File: config.mk
export PLATFORM = asap7
export DESIGN_NAME = wb_port_arbiter
export DESIGN_NICKNAME = d
export VERILOG_FILES = /design/src/rtl/wb_port_arbiter.sv
export SDC_FILE = /design/constraint.sdc
export NUM_CORES = 1
export LEC_CHECK = 0
export BUFFER_PORTS_ARGS = -buffer_cell BUFx2_ASAP7_75t_R
export CAP_MARGIN = 20
export CORE_MARGIN = 2
export CORE_UTILIZATION = 25
export CORNER = TC
export DETAILED_ROUTE_END_ITERATION = 10
export HOLD_SLACK_MARGIN = 5.0
export PLACE_DENSITY = 0.49
export REMOVE_ABC_BUFFERS = 1
export SETUP_SLACK_MARGIN = 2.0
export SYNTH_ARGS = -nofsm -noshare
export SYNTH_HDL_FRONTEND = slang
export SYNTH_SLANG_ARGS = --single-unit
File: constraint.sdc
# times in ps, capacitances in fF
create_clock -name clk -period 585 [get_ports clk]
set_clock_uncertainty 20 [all_clocks]
set_input_delay 58.5 -clock clk [delete_from_list [all_inputs] [get_ports clk]]
set_output_delay 58.5 -clock clk [all_outputs]
set_load 5 [all_outputs]
File: src/rtl/wb_port_arbiter.sv
// Regfile write-port arbiter: pipeline writeback has priority, long-latency results queue and drain on idle cycles.
// Optional same-cycle bypass of an empty queue is enabled by defining WB_ARB_BYPASS_EN.
module wb_port_arbiter #(
   parameter int unsigned XLEN       = 32,
   parameter int unsigned DEPTH      = 2,
   parameter int unsigned STARVE_MAX = 4
) (
   input  logic            clk,
   input  logic            rst_n,
   input  logic            pipe_we,
   input  logic [4:0]      pipe_rd,
   input  logic [XLEN-1:0] pipe_wdata,
   output logic            pipe_stall,
   input  logic            ldu_valid,
   input  logic [4:0]      ldu_rd,
   input  logic [XLEN-1:0] ldu_wdata,
   output logic            ldu_ready,
   output logic [31:0]     pend_mask,
   output logic            rf_we,
   output logic [4:0]      rf_waddr,
   output logic [XLEN-1:0] rf_wdata
);

   localparam int unsigned PW = (DEPTH > 1) ? $clog2(DEPTH) : 1;
   localparam int unsigned CW = $clog2(DEPTH + 1);
   localparam int unsigned SW = $clog2(STARVE_MAX + 1);

   typedef enum logic [2:0] {
      GNT_NONE,
      GNT_FORCE,
      GNT_PIPE,
      GNT_FIFO,
      GNT_BYP
   } grant_e;

   grant_e          grant;
   logic [PW-1:0]   wr_ptr_q, wr_ptr_d;
   logic [PW-1:0]   rd_ptr_q, rd_ptr_d;
   logic [CW-1:0]   count_q, count_d;
   logic [SW-1:0]   starve_q, starve_d;
   logic [DEPTH-1:0] vld_q, vld_d;
   logic [4:0]      ent_rd_q   [DEPTH];
   logic [4:0]      ent_rd_d   [DEPTH];
   logic [XLEN-1:0] ent_data_q [DEPTH];
   logic [XLEN-1:0] ent_data_d [DEPTH];

   logic empty, full, pipe_hit, force_drain, byp, ready, push, pop;
   logic [31:0] mask;

   always_comb begin
      empty       = (count_q == '0);
      full        = (count_q == CW'(DEPTH));
      pipe_hit    = pipe_we && (pipe_rd != '0);
      force_drain = (starve_q == SW'(STARVE_MAX)) && !empty;
`ifdef WB_ARB_BYPASS_EN
      byp         = empty && !pipe_hit && ldu_valid && (ldu_rd != '0);
`else
      byp         = 1'b0;
`endif
      ready       = !full || byp;

      if (force_drain)   grant = GNT_FORCE;
      else if (pipe_hit) grant = GNT_PIPE;
      else if (!empty)   grant = GNT_FIFO;
      else if (byp)      grant = GNT_BYP;
      else               grant = GNT_NONE;

      pop  = (grant == GNT_FORCE) || (grant == GNT_FIFO);
      // x0 results are accepted but dropped; bypassed results never occupy an entry
      push = ldu_valid && ready && (ldu_rd != '0) && !byp;
   end

   always_comb begin
      pipe_stall = 1'b0;
      rf_we      = 1'b0;
      rf_waddr   = '0;
      rf_wdata   = '0;
      ldu_ready  = 1'b0;
      pend_mask  = '0;
      mask       = '0;
      for (int unsigned i = 0; i < DEPTH; i++) begin
         if (vld_q[i]) mask = mask | (32'd1 << ent_rd_q[i]);
      end
      if (rst_n) begin
         ldu_ready = ready;
         pend_mask = mask;
         unique case (grant)
            GNT_FORCE: begin
               pipe_stall = 1'b1;
               rf_we      = 1'b1;
               rf_waddr   = ent_rd_q[rd_ptr_q];
               rf_wdata   = ent_data_q[rd_ptr_q];
            end
            GNT_PIPE: begin
               rf_we    = 1'b1;
               rf_waddr = pipe_rd;
               rf_wdata = pipe_wdata;
            end
            GNT_FIFO: begin
               rf_we    = 1'b1;
               rf_waddr = ent_rd_q[rd_ptr_q];
               rf_wdata = ent_data_q[rd_ptr_q];
            end
            GNT_BYP: begin
               rf_we    = 1'b1;
               rf_waddr = ldu_rd;
               rf_wdata = ldu_wdata;
            end
            default: ;
         endcase
      end
   end

   always_comb begin
      wr_ptr_d   = wr_ptr_q;
      rd_ptr_d   = rd_ptr_q;
      count_d    = count_q;
      vld_d      = vld_q;
      ent_rd_d   = ent_rd_q;
      ent_data_d = ent_data_q;

      if (pop) begin
         vld_d[rd_ptr_q] = 1'b0;
         rd_ptr_d        = rd_ptr_q + PW'(1);
      end
      if (push) begin
         vld_d[wr_ptr_q]      = 1'b1;
         ent_rd_d[wr_ptr_q]   = ldu_rd;
         ent_data_d[wr_ptr_q] = ldu_wdata;
         wr_ptr_d             = wr_ptr_q + PW'(1);
      end
      case ({push, pop})
         2'b10:   count_d = count_q + CW'(1);
         2'b01:   count_d = count_q - CW'(1);
         default: count_d = count_q;
      endcase

      if (empty || pop)                         starve_d = '0;
      else if (starve_q != SW'(STARVE_MAX))     starve_d = starve_q + SW'(1);
      else                                      starve_d = starve_q;
   end

   always_ff @(posedge clk) begin
      if (!rst_n) begin
         wr_ptr_q <= '0;
         rd_ptr_q <= '0;
         count_q  <= '0;
         starve_q <= '0;
         vld_q    <= '0;
      end else begin
         wr_ptr_q <= wr_ptr_d;
         rd_ptr_q <= rd_ptr_d;
         count_q  <= count_d;
         starve_q <= starve_d;
         vld_q    <= vld_d;
      end
   end

   always_ff @(posedge clk) begin
      ent_rd_q   <= ent_rd_d;
      ent_data_q <= ent_data_d;
   end

endmodule

After elaboration in Yosys (flattened, before gate mapping) --
Index checks and enable logic that the tools add are counted. Widths: inputs -> output; s select.
Word-level totals: register bits after elaboration 83, bits of input ports 78, output and inout port bits 72, word-level logic and storage cells 91
Cells by class: add/sub/neg operators 5, $lt $le $gt $ge 7, equal/unequal tests 9, shifts and indexed selects 2, muxes and demuxes 34, bitwise logic cells 7, reduce and logical (&&, ||, !) cells 18
Operators with widths (count):
- $mux 32 | 8
- $pmux 32 s3 | 1
- $bwmux 64 | 1
- $shl 1x5->32 const A | 2
- $demux 32 s1 | 1
- $or 32x32->32 | 1
- $mux 5 | 5
- $pmux 5 s3 | 1
- $bwmux 10 | 1
- $reduce_bool 5->1 | 2
- $logic_and 1x1->1 | 7
- $mux 1 | 7
- $eq 3x2->1 const B | 2
- $eq 3x3->1 const B | 2
- $mux 2 | 3
- $mux 3 | 2
- $demux 5 s1 | 1
- $eq 2x2->1 const B | 2
- $ge 2x2->1 const B | 2
- $lt 1x2->1 const B | 2
- $not 1->2 | 2
- $pmux 2 s2 | 1
- $reduce_or 2->1 | 2
- $reduce_or 4->1 | 1
- other kinds (18) | 23

Longest topological paths before layout --
Gate-level depths: netlist of the first run.
word-level depth 9, depth in mapped cells 7, gate-level depth less buffers 4

Least setup slack after synthesis of the first run --
OpenSTA, ideal clock, no wires.
path type input to output, start point input pipe_rd[1], end point output rf_waddr[0], data arrival time 270.1 ps, required time 506.5 ps, slack 236.4 ps, cell stages on the path 7, path buffers 3, cell sequence OR5x1 -> OA211x2 -> BUFx2 -> BUFx4f -> BUFx3 -> NOR3x1 -> OA21x2
On the way: word-level cells in the longest chain between the ends 8, elaborated cells on any way between the ends 11, those cells by class eq/ne (4); mux (4); reduce/logical (3)
RTL lines:
- from (decl) | line 11 | input logic [4:0] pipe_rd,
- $reduce_bool 5->1 * | line 53 | pipe_hit = pipe_we && (pipe_rd != '0);
- $logic_and 1x1->1 * | line 53
- $mux 3 * | line 63 | else if (pipe_hit) grant = GNT_PIPE;
- $mux 3 * | line 62 | if (force_drain) grant = GNT_FORCE;
- $eq 3x1->1 / $eq 3x2->1 (equally long branches) | line 87 | unique case (grant)
- $reduce_or 2->1 (no source line)
- $pmux 5 s3 * | line 87
- $mux 5 * | line 84 | if (rst_n) begin
- to (decl) | line 20 | output logic [4:0] rf_waddr,
Mark *: on every way between the ends. The rest lies on a longest branch, timed or not.

Worst setup path in the final report of the first run --
start point register count_q[1], end point output rf_wdata[21]
On the way: word-level cells in the longest chain between the ends 8, elaborated cells on any way between the ends 13, those cells by class eq/ne (4); mux (5); reduce/logical (4)
RTL lines:
- from (decl) | line 39 | logic [CW-1:0] count_q, count_d;
- from (signal assigned) | line 153 | count_q <= count_d;
- $logic_not 2->1 * | line 51 | empty = (count_q == '0);
- $mux 2 / $logic_not 1->1 (equally long branches)
- $mux 3 / $logic_and 1x1->1 (equally long branches) | line 63, 54
- $mux 3 * | line 62
- $eq 3x1->1 / $eq 3x2->1 (equally long branches) | line 87
- $reduce_or 2->1 (no source line)
- $pmux 32 s3 * | line 87
- $mux 32 * | line 84
- to (decl) | line 21 | output logic [XLEN-1:0] rf_wdata
Marked as above.

==> results of run 1 <==
-- placed cells by master (no fill, tap or decap), drive strengths merged, types with 4 or more instances in the layout --
| cell | instances |
|---|---|
| DFFHQN | 83 |
| AO21 | 75 |
| AND4 | 12 |
| OR2 | 38 |
| AO32 | 22 |
| NOR2 | 10 |
| BUF | 208 |
| INV | 52 |
| AOI21 | 34 |
| OA21 | 86 |
| AO33 | 4 |
| AND3 | 93 |
| NOR3 | 37 |
| AND2 | 42 |
| NAND2 | 6 |
-- sequential cells by signal (all words and copies together), names as in the netlist --
signal / flops
wr_ptr_q: 1
starve_q: 3
ent_rd_q: 10
rd_ptr_q: 1
ent_data_q: 64
count_q: 2
vld_q: 2
-- logic make-up (layout without fill, tap and decap cells) --
| kind of cell | Yosys count | count (layout) | synth area share [%] |
|---|---|---|---|
| XOR/XNOR | 2 | 2 | 0.395 |
| AND/OR/NAND/NOR | 245 | 245 | 30.3 |
| AO/OA/AOI/OAI | 229 | 229 | 29.8 |
| buffers and inverters | 118 | 260 | 9.71 |
| flip-flops | 83 | 83 | 29.8 |
-- worst paths after layout --
path	start	end	slack, ps
max	count_q[1]	rf_wdata[21]	120
min	ldu_wdata[28]	ent_data_q[60]	11
min reg2reg	ent_data_q[26]	ent_data_q[26]	46
max reg2reg	count_q[0]	ent_data_q[35]	235
-- critical path, cell delays in order (launching register included) --
cell and delay (ps):
DFFHQNx1 75, AND2x2 33, OR3x1 58, BUFx3 52
AND3x1 33, OA21x2 23, BUFx2 28
-- metrics by stage --
stage | std cells | total power [mW] | utilization, % | TNS [ps]
after floorplan | 610 | 0.396 | - | -1459
after global placement | 899 | 0.438 | 28.6 | 0
after detailed placement | 899 | 0.438 | 28.6 | 0
after CTS | 951 | 0.575 | 30.1 | 0
after global routing | 951 | 0.590 | 30.1 | 0
final | 951 | 0.570 | 30.1 | 0
-- power by group --
group | internal, mW | switching, mW | total [mW]
registers | 0.219 | 0.0309 | 0.250
clock network | 0.0756 | 0.0596 | 0.135
logic | 0.0891 | 0.0955 | 0.185
-- layer usage --
layer,up-vias,wire length [um]
M1,2655,-
M2,3583,1060
M3,369,1120
M4,86,182
M5,0,97
M6,0,0
M7,-,0
-- what timing repair did --
action / CTS / global route
resized for setup: 0 / 0
endpoints found under the hold margin: 70 / 0
hold buffers: 37 / 0
-- area by class of cell --
cell class	count	share of cell area, %
multi-input cells	476	51.1
flip-flops and latches	83	25.2
clock buffers	14	2.32
clock inverters	1	0.0758
repair buffers	194	15.0
well taps	132	4.00
inverters	51	2.33
==> impl_metrics.yaml, run 1 <==
status:
  run_status: "finished clean"
synthesis:
  synth_largest_type_area_fraction_pct: 29.8
  syn_avg_cell_area_sq_um: 0.120
  netlist-cell-type-count: 30
  synth-seq-cells: 83
  yosysWarningCount: 1
  yosys_most_used_dff: "DFFHQNx1"
  dominant_cell_by_count_in_the_synthesized_netlist: "AND3x1"
  synth.area.top_cells: "DFFHQNx1 30%, OA21x2 11%, AND3x1 10%, NOR3x1 7.3%, AO21x2 5.0%"
  ys_async_sr_fraction_pct: 0
  synth.cell_area_sq_um: 81.3
  synth.cells.most_frequent: "93 x AND3x1, 86 x OA21x2, 83 x DFFHQNx1"
  seq_area_frac_synth_pct: 29.8
  yosys.area.top_type: "DFFHQNx1"
  syn-instance-count: 677
global_routing:
  globalRoutem2Util_pct: 13.6
  overflow: 0
  grt_pass1_vias: 6293
  grt_use_total_pct: 5.93
  grt_util_m4_pct: 1.85
  global_route.peak_usage_layer: "M2"
  grt_first_pass_wirelength_mm: 3.62
  globalRoutem3Util_pct: 11.5
  largest_net_degree_at_the_start_of_global_routing: 79
final_layout:
  drive_above_1_share_pct: 52.4
  diode_insertion_count_for_antenna_repair: 0
  num-nets-final: 893
  area.sequential_sq_um: 24.2
  multi_input_area_sq_um: 49.2
  syn_to_final_growth_pct: 18.4
  final_cell_area_sq_um: 96.2
  num-fill-cells: 1603
cts:
  tritoncts: "done"
  cts_inserted_buffers: 9
  maximum_level_of_the_cts_h_tree: 3
  clock-root-buffer: "BUFx4"
  clock_path_buffers: 2
  clk_latency_ps: 64
  post-cts-setup-buffers: 0
  cts.clk_slew.worst_paths_ps: 26
  clock_sink_count: 83
worst_setup_path:
  worst-endpoint-arrival_ps: 386
  critPathKind: "flop to output port"
  critical_path_required_ps: 506
  timing.critical_path.from_type: "flop"
  end_kind: "output port"
  ff2ff_path_depth: 5
  worst-path-max-fanout: 27
placed_design:
  preCtsSetupSlack_ps: 195
  port_buffers: 149
  placed_cell_area_sq_um: 91.2
  gpl.final_weighted_congestion: 0.545
  hpwlAfterDp_mm: 1.65
worst_hold_path:
  worst_hold_path_cell_count: 3
  min_path_type: "input port to flop"
route:
  drt_wl_total_mm: 2.46
  postRouteAntennaNets: 0
  vias_per_cell: 7.04
  detail_route.drc_violations: 0
  first_pass_iters: 4
  avgRoutedWirePerCell_um: 2.58
  vias: 6693
  drt_first_iter_violations: 101
timing:
  worst_slew_pin_slew_ps: 202
  fmax_mhz: 2150
  maxSlewViolCount: 0
  hold_viol: 0
  timing.max_slew.rel_slack_pct: 37.0
  finalWorstPathRequiredPeriod_ps: 465
  holdWs_ps: 11.1
  grt_setup_unrepaired: "no"
  setup_ws_ps: 120
  timing.final.crit_share_pct: 79.5
  setup_viol_count_final: 0
die:
  core_area_sq_um: 319
  die-area_sq_um: 485
  placement_rows: 66
  dieWidth_um: 22.0
  boundaryPins: 150
  floorplan.initialDensity_pct: 25.4
  floorplan.die.height_um: 22.0
job:
  drv.max_cap_violation_count: 0
power:
  power_density_nw_per_um2: 5920
  vdd_drop_max_mv: 1.31
  power.leakage_nw: 86.1
(Power assumes the default switching activity.)
==> run 2, diff against run 1 <==
--- a/config.mk
+++ b/config.mk
@@ -5,6 +5,7 @@
 export SDC_FILE = /design/constraint.sdc
 export NUM_CORES = 1
 export LEC_CHECK = 0
+export ABC_AREA = 1
 export BUFFER_PORTS_ARGS = -buffer_cell BUFx2_ASAP7_75t_R
 export CAP_MARGIN = 20
 export CORE_MARGIN = 2
==> constraint.sdc (replaced) <==
# times in ps, capacitances in fF
create_clock -name clk -period 432 [get_ports clk]
set_clock_uncertainty 20 [all_clocks]
set_input_delay 43.2 -clock clk [delete_from_list [all_inputs] [get_ports clk]]
set_output_delay 43.2 -clock clk [all_outputs]
set_load 5 [all_outputs]
==> impl_metrics.yaml, run 2 <==
worst_setup_path:
  timing.critical_path.from_type: "flop"
  critPathBufInv: 3
  worst-path-max-fanout: 15
  critical_path.cell_chain: "NAND2x1 -> NOR2x1 -> OAI21x1 -> INVx4 -> BUFx6f -> NAND2x1 -> AOI21x1 -> BUFx2"
  worst_path_max_delay_cell: "DFFHQNx1"
  timing.critical_path.depth: 8
  timing.critical_path.slowest_cell_delay_ps: 65
  critPathKind: "flop to output port"
  ff2ff_path_depth: 7
  critical_path.most_common_cell: "NAND2x1"
  critical_path_required_ps: 369
  worst-endpoint-arrival_ps: 343
  end_kind: "output port"
  cpLargestDelayFamily: "buffers and inverters"
cts:
  clock-root-buffer: "BUFx4"
  clock_sink_count: 83
  clock_path_buffers: 2
  maximum_level_of_the_cts_h_tree: 3
  tritoncts: "done"
  cts_inserted_buffers: 9
  clk_latency_ps: 67
  cts.clk_slew.worst_paths_ps: 30
global_routing:
  overflow: 0
  largest_net_degree_at_the_start_of_global_routing: 54
  grt_pass1_vias: 6411
  grt_first_pass_wirelength_mm: 3.55
  grt_use_total_pct: 5.72
timing:
  grt_setup_unrepaired: "no"
  setup_viol_count_final: 0
  timing.final.crit_share_pct: 93.9
  timing.max_slew.rel_slack_pct: 60.1
  worst_slew_pin_slew_ps: 128
  fmax_mhz: 2460
  hold_viol: 0
  maxSlewViolCount: 0
  finalWorstPathRequiredPeriod_ps: 406
power:
  clock_power_share_pct: 21.5
  sw_frac_of_total_pct: 37.1
  power.total_mw: 0.824
  vdd_drop_max_mv: 1.90
  power.share.combinational_pct: 37.8
  power.leakage_nw: 85.1
  switching_power_mw: 0.306
  intPower_mw: 0.518
  power.sequential.fraction_pct: 40.7
  power_density_nw_per_um2: 8000
worst_hold_path:
  worst_hold_path_cell_count: 4
  min_path_type: "input port to flop"
synthesis:
  synth.cell_area_sq_um: 82.1
  synth.cells.most_frequent: "88 x NAND2x1, 83 x DFFHQNx1, 74 x AOI21x1"
  ys_async_sr_fraction_pct: 0
  synth_comb_area_leader: "simple AND/OR/NAND/NOR gates"
  dominant_cell_by_count_in_the_synthesized_netlist: "NAND2x1"
  synth_xor_xnor_area_share_pct: 0.391
  synth_largest_type_area_fraction_pct: 29.5
  syn_avg_cell_area_sq_um: 0.120
  yosysWarningCount: 1
  seq_area_frac_synth_pct: 29.5
  synth.area.top_cells: "DFFHQNx1 29%, AOI21x1 11%, NAND2x1 9.4%, OR5x1 8.5%, NAND3x1 7.2%"
  synth_compound_area_share_pct: 24.4
  synth-simple-area-share_pct: 36.4
  synthAdderAreaFrac_pct: 0
  netlist-cell-type-count: 25
  yosys.area.top_type: "DFFHQNx1"
  syn-instance-count: 682
  yosys_most_used_dff: "DFFHQNx1"
  synth-seq-cells: 83
placed_design:
  gpl.final_weighted_congestion: 0.550
  port_buffers: 149
  hpwlAfterDp_mm: 1.71
  placed_cell_area_sq_um: 94.2
die:
  boundaryPins: 150
  core_area_sq_um: 321
  dieWidth_um: 22.1
  die-area_sq_um: 489
  placement_rows: 66
  floorplan.initialDensity_pct: 25.5
  floorplan.die.height_um: 22.1
route:
  postRouteAntennaNets: 0
  first_pass_iters: 4
  route.layer.m2.wl_mm: 1.00
  wl_m3_mm: 1.01
  avgRoutedWirePerCell_um: 2.30
  m4_length_um: 234
  drt_wl_total_mm: 2.36
  vias_per_cell: 6.89
  detail_route.drc_violations: 0
  drt_first_iter_violations: 183
  vias: 7050
final_layout:
  largest_register_ff_count: 64
  syn_to_final_growth_pct: 25.4
  mostFrequentLayoutCell: "BUFx2"
  diode_insertion_count_for_antenna_repair: 0
  largest_register_by_flop_count: "ent_data_q"
  final_cell_area_sq_um: 103
  drive_above_1_share_pct: 36.9
  num-nets-final: 964
  mostFrequentLayoutCells: "229 x BUFx2, 88 x NAND2x1, 82 x DFFHQNx1"
  largestRegisters: "ent_data_q x64, ent_rd_q x10, starve_q x3"
job:
  drv.max_cap_violation_count: 0
status:
  run_status: "finished clean"
[run 2: changes by cell type after synthesis, sizes merged, moves of 8 or more]
cell	change
AND2	-39
AND3	-58
AND4	-11
AO21	-8
AO32	-22
AOI21	+40
NAND2	+83
NAND3	+37
NOR2	+41
NOR3	-33
OA21	-44
OAI21	+9
OR2	-37
OR5	+57
[run 2: cell families after synthesis]
kind of cell,after synthesis
xor+xnor,2
buf+inv,117
flops,83
compound gates,194
simple gates,286
[run 2: final cells by class]
type / count / area (sq um)
fill: 1632 / 218
inverter: 51 / 2.33
clock buffer: 12 / 1.76
sequential: 83 / 24.2
multi-input combinational: 482 / 50.2
clock inverter: 4 / 0.816
timing repair buffer: 259 / 19.7
tap: 132 / 3.85
[run 2: path summary, 6_finish.rpt]
check,startpoint,end,slack (ps)
worst max-delay path,starve_q[0],rf_wdata[26],26
worst min register to register,ent_data_q[44],ent_data_q[44],44
worst min-delay path,ldu_wdata[4],ent_data_q[4],10
worst max register to register,count_q[0],ent_data_q[52],99
[run 2: metrics by stage]
stage / setup TNS (ps) / hold WS [ps] / instances / setup slack, ps / utilization, %
after floorplan: -9696 / 24.1 / 616 / -179 / -
after global placement: 0 / 44.2 / 924 / 78.1 / 29.3
after detailed placement: 0 / 44.6 / 924 / 75.1 / 29.3
after CTS: 0 / 7.24 / 1021 / 24.6 / 32.0
after global routing: 0 / 5.39 / 1023 / 9.82 / 32.0
final: 0 / 9.66 / 1023 / 26.3 / 32.0
[run 2: power groups by stage]
| stage | sequential [mW] | clock [mW] | combinational (mW) |
|---|---|---|---|
| floorplan | 0.364 | 0 | 0.212 |
| global placement | 0.345 | 0 | 0.297 |
| detailed placement | 0.345 | 0 | 0.297 |
| CTS | 0.335 | 0.180 | 0.312 |
| global route | 0.338 | 0.187 | 0.327 |
| finish | 0.335 | 0.177 | 0.312 |
[run 2: what timing repair did]
item / 4_1_cts / 5_1_grt
hold buffers: 78 / 2
hold endpoints to repair: 80 / 2
resized for setup: 1 / 0
endpoints found under the setup margin: 15 / 0
setup buffers: 3 / 0
[run 2: metal layers]
| metal | GRT usage [%] | share of wire, % |
|---|---|---|
| M2 | 13.4 | 43 |
| M3 | 10.5 | 43 |
| M4 | 2.33 | 9.9 |
| M5 | 1.84 | 4.3 |
| M6 | 0 | 0 |
| M7 | 0 | 0 |
[run 2: worst register-to-register path, delay by kind of cell, from the launching register on]
kind / cells / stage delay (ps)
AOI/OAI and AO/OA: 3 / 70
buffers and inverters: 3 / 108
DFF: 1 / 67
and+or+nand+nor: 1 / 58
==> run 3, diff against run 2 <==
--- a/config.mk
+++ b/config.mk
@@ -13,7 +13,7 @@
 export CORNER = TC
 export DETAILED_ROUTE_END_ITERATION = 10
 export HOLD_SLACK_MARGIN = 5.0
-export PLACE_DENSITY = 0.49
+export PLACE_DENSITY = 0.53
 export REMOVE_ABC_BUFFERS = 1
 export SETUP_SLACK_MARGIN = 2.0
 export SYNTH_ARGS = -nofsm -noshare
==> impl_metrics.yaml, run 3 (synthesized netlist as in run 2, its figures left out) <==
status:
  run_status: "finished clean"
final_layout:
  mostFrequentLayoutCell: "BUFx2"
  largest_register_by_flop_count: "ent_data_q"
  mostFrequentLayoutCells: "236 x BUFx2, 88 x NAND2x1, 82 x DFFHQNx1"
  num-fill-cells: 1601
  final_cell_area_sq_um: 103
  final-instance-count-excl-fill: 1029
  num-nets-final: 970
  drive_above_1_share_pct: 37.3
  largestRegisters: "ent_data_q x64, ent_rd_q x10, starve_q x3"
  largest_register_ff_count: 64
  diode_insertion_count_for_antenna_repair: 0
  syn_to_final_growth_pct: 24.9
worst_setup_path:
  end_kind: "output port"
  critical_path.cell_chain: "NAND2x1 -> NOR2x1 -> OAI21x1 -> INVx4 -> BUFx10 -> NAND2x1 -> AOI21x1 -> BUFx2"
  timing.critical_path.from_type: "flop"
  timing.critical_path.slowest_cell_delay_ps: 65
  critPathKind: "flop to output port"
  worst-path-max-fanout: 23
  worst-endpoint-arrival_ps: 339
  worst_path_max_delay_cell: "DFFHQNx1"
  critical_path_required_ps: 369
  critical_path.most_common_cell: "NAND2x1"
route:
  vias_per_cell: 6.88
  drt_first_iter_violations: 142
  postRouteAntennaNets: 0
  first_pass_iters: 4
  avgRoutedWirePerCell_um: 2.30
  vias: 7084
  detail_route.drc_violations: 0
  drt_wl_total_mm: 2.36
cts:
  clock-root-buffer: "BUFx4"
  cts.clk_slew.worst_paths_ps: 26
  cts_inserted_buffers: 9
  clk_latency_ps: 65
  clock_path_buffers: 2
  clock_sink_count: 83
  tritoncts: "done"
  maximum_level_of_the_cts_h_tree: 3
timing:
  hold_viol: 0
  holdWs_ps: 8.15
  grt_setup_unrepaired: "no"
  fmax_mhz: 2490
  timing.max_slew.rel_slack_pct: 59.8
  setup_viol_count_final: 0
  worst_slew_pin_slew_ps: 129
  maxSlewViolCount: 0
  finalWorstPathRequiredPeriod_ps: 402
  timing.final.crit_share_pct: 93.0
die:
  floorplan.initialDensity_pct: 25.5
  core_area_sq_um: 321
  placement_rows: 66
  boundaryPins: 150
  die-area_sq_um: 489
  dieWidth_um: 22.1
  floorplan.die.height_um: 22.1
job:
  drv.max_cap_violation_count: 0
global_routing:
  grt_first_pass_wirelength_mm: 3.53
  grt_pass1_vias: 6298
  grt_use_total_pct: 5.67
  overflow: 0
  largest_net_degree_at_the_start_of_global_routing: 48
power:
  power_density_nw_per_um2: 7770
  vdd_drop_max_mv: 1.75
  power.total_mw: 0.797
  power.leakage_nw: 84.6
placed_design:
  gpl.final_weighted_congestion: 0.554
  placed_cell_area_sq_um: 94.1
  hpwlAfterDp_mm: 1.69
  port_buffers: 149
  inst_count_dp: 923
worst_hold_path:
  min_path_type: "input port to flop"
## run 3: cell count changes in the layout (fill, tap and decap cells not counted), sizes merged
cell | before | now
BUF | 271 | 278
INV | 53 | 54
CKINVDC | 2 | 0
## run 3: critical path, delay by kind of cell (launching register included)
| family | cells | cell delay (ps) |
|---|---|---|
| AOI/OAI and AO/OA | 2 | 44 |
| buffers and inverters | 3 | 77 |
| DFF | 1 | 65 |
| and+or+nand+nor | 3 | 77 |
## run 3: through the flow
stage,worst slack [ps],util (%),TNS (ps)
4_1_cts,2.50,31.6,0
6_report,30.2,31.9,0
2_1_floorplan,-179,-,-9696
3_3_place_gp,73.8,29.3,0
5_1_grt,11.2,31.9,0
3_5_place_dp,71.4,29.3,0
## run 3: area by class of cell
| type | instances | area [sq um] | area share (%) |
|---|---|---|---|
| multi-input combinational | 482 | 50.2 | 49.0 |
| sequential | 83 | 24.2 | 23.6 |
| timing repair buffer | 265 | 20.2 | 19.7 |
| tap | 132 | 3.85 | 3.75 |
| inverter | 51 | 2.33 | 2.27 |
| clock buffer | 13 | 1.52 | 1.48 |
| clock inverter | 3 | 0.219 | 0.213 |
## run 3: worst paths after layout
path                  start        endpoint  slack, ps  cells after the start
max             starve_q[0]    rf_wdata[23]         30                      8
min           ldu_wdata[10]  ent_data_q[42]          8                      4
max reg2reg      count_q[1]   ent_data_q[5]         88                      8
min reg2reg  ent_data_q[56]  ent_data_q[56]         45                      2
## run 3: metal layers
layer	part of all wire [%]	global-route usage [%]	vias to the layer above	wire [um]
M6	0	0	0	0
M1	-	-	2811	-
M4	12	3.04	71	290
M2	41	13.4	3765	973
M5	3.3	1.38	0	79
M3	43	10.0	437	1020
M7	0	0	-	0
## run 3: timing repair
action,in CTS,in global routing
gates resized for setup,1,0
pin swaps,0,1
setup buffers,1,3
hold buffers,77,9
setup endpoints to repair,23,30
endpoints found under the hold margin,79,9
## run 3: power breakdown
| group | total (mW) | internal [mW] | switching (mW) |
|---|---|---|---|
| Combinational | 0.318 | 0.133 | 0.185 |
| Clock | 0.148 | 0.0661 | 0.0819 |
| Sequential | 0.331 | 0.301 | 0.0302 |
| Total | 0.797 | 0.500 | 0.297 |
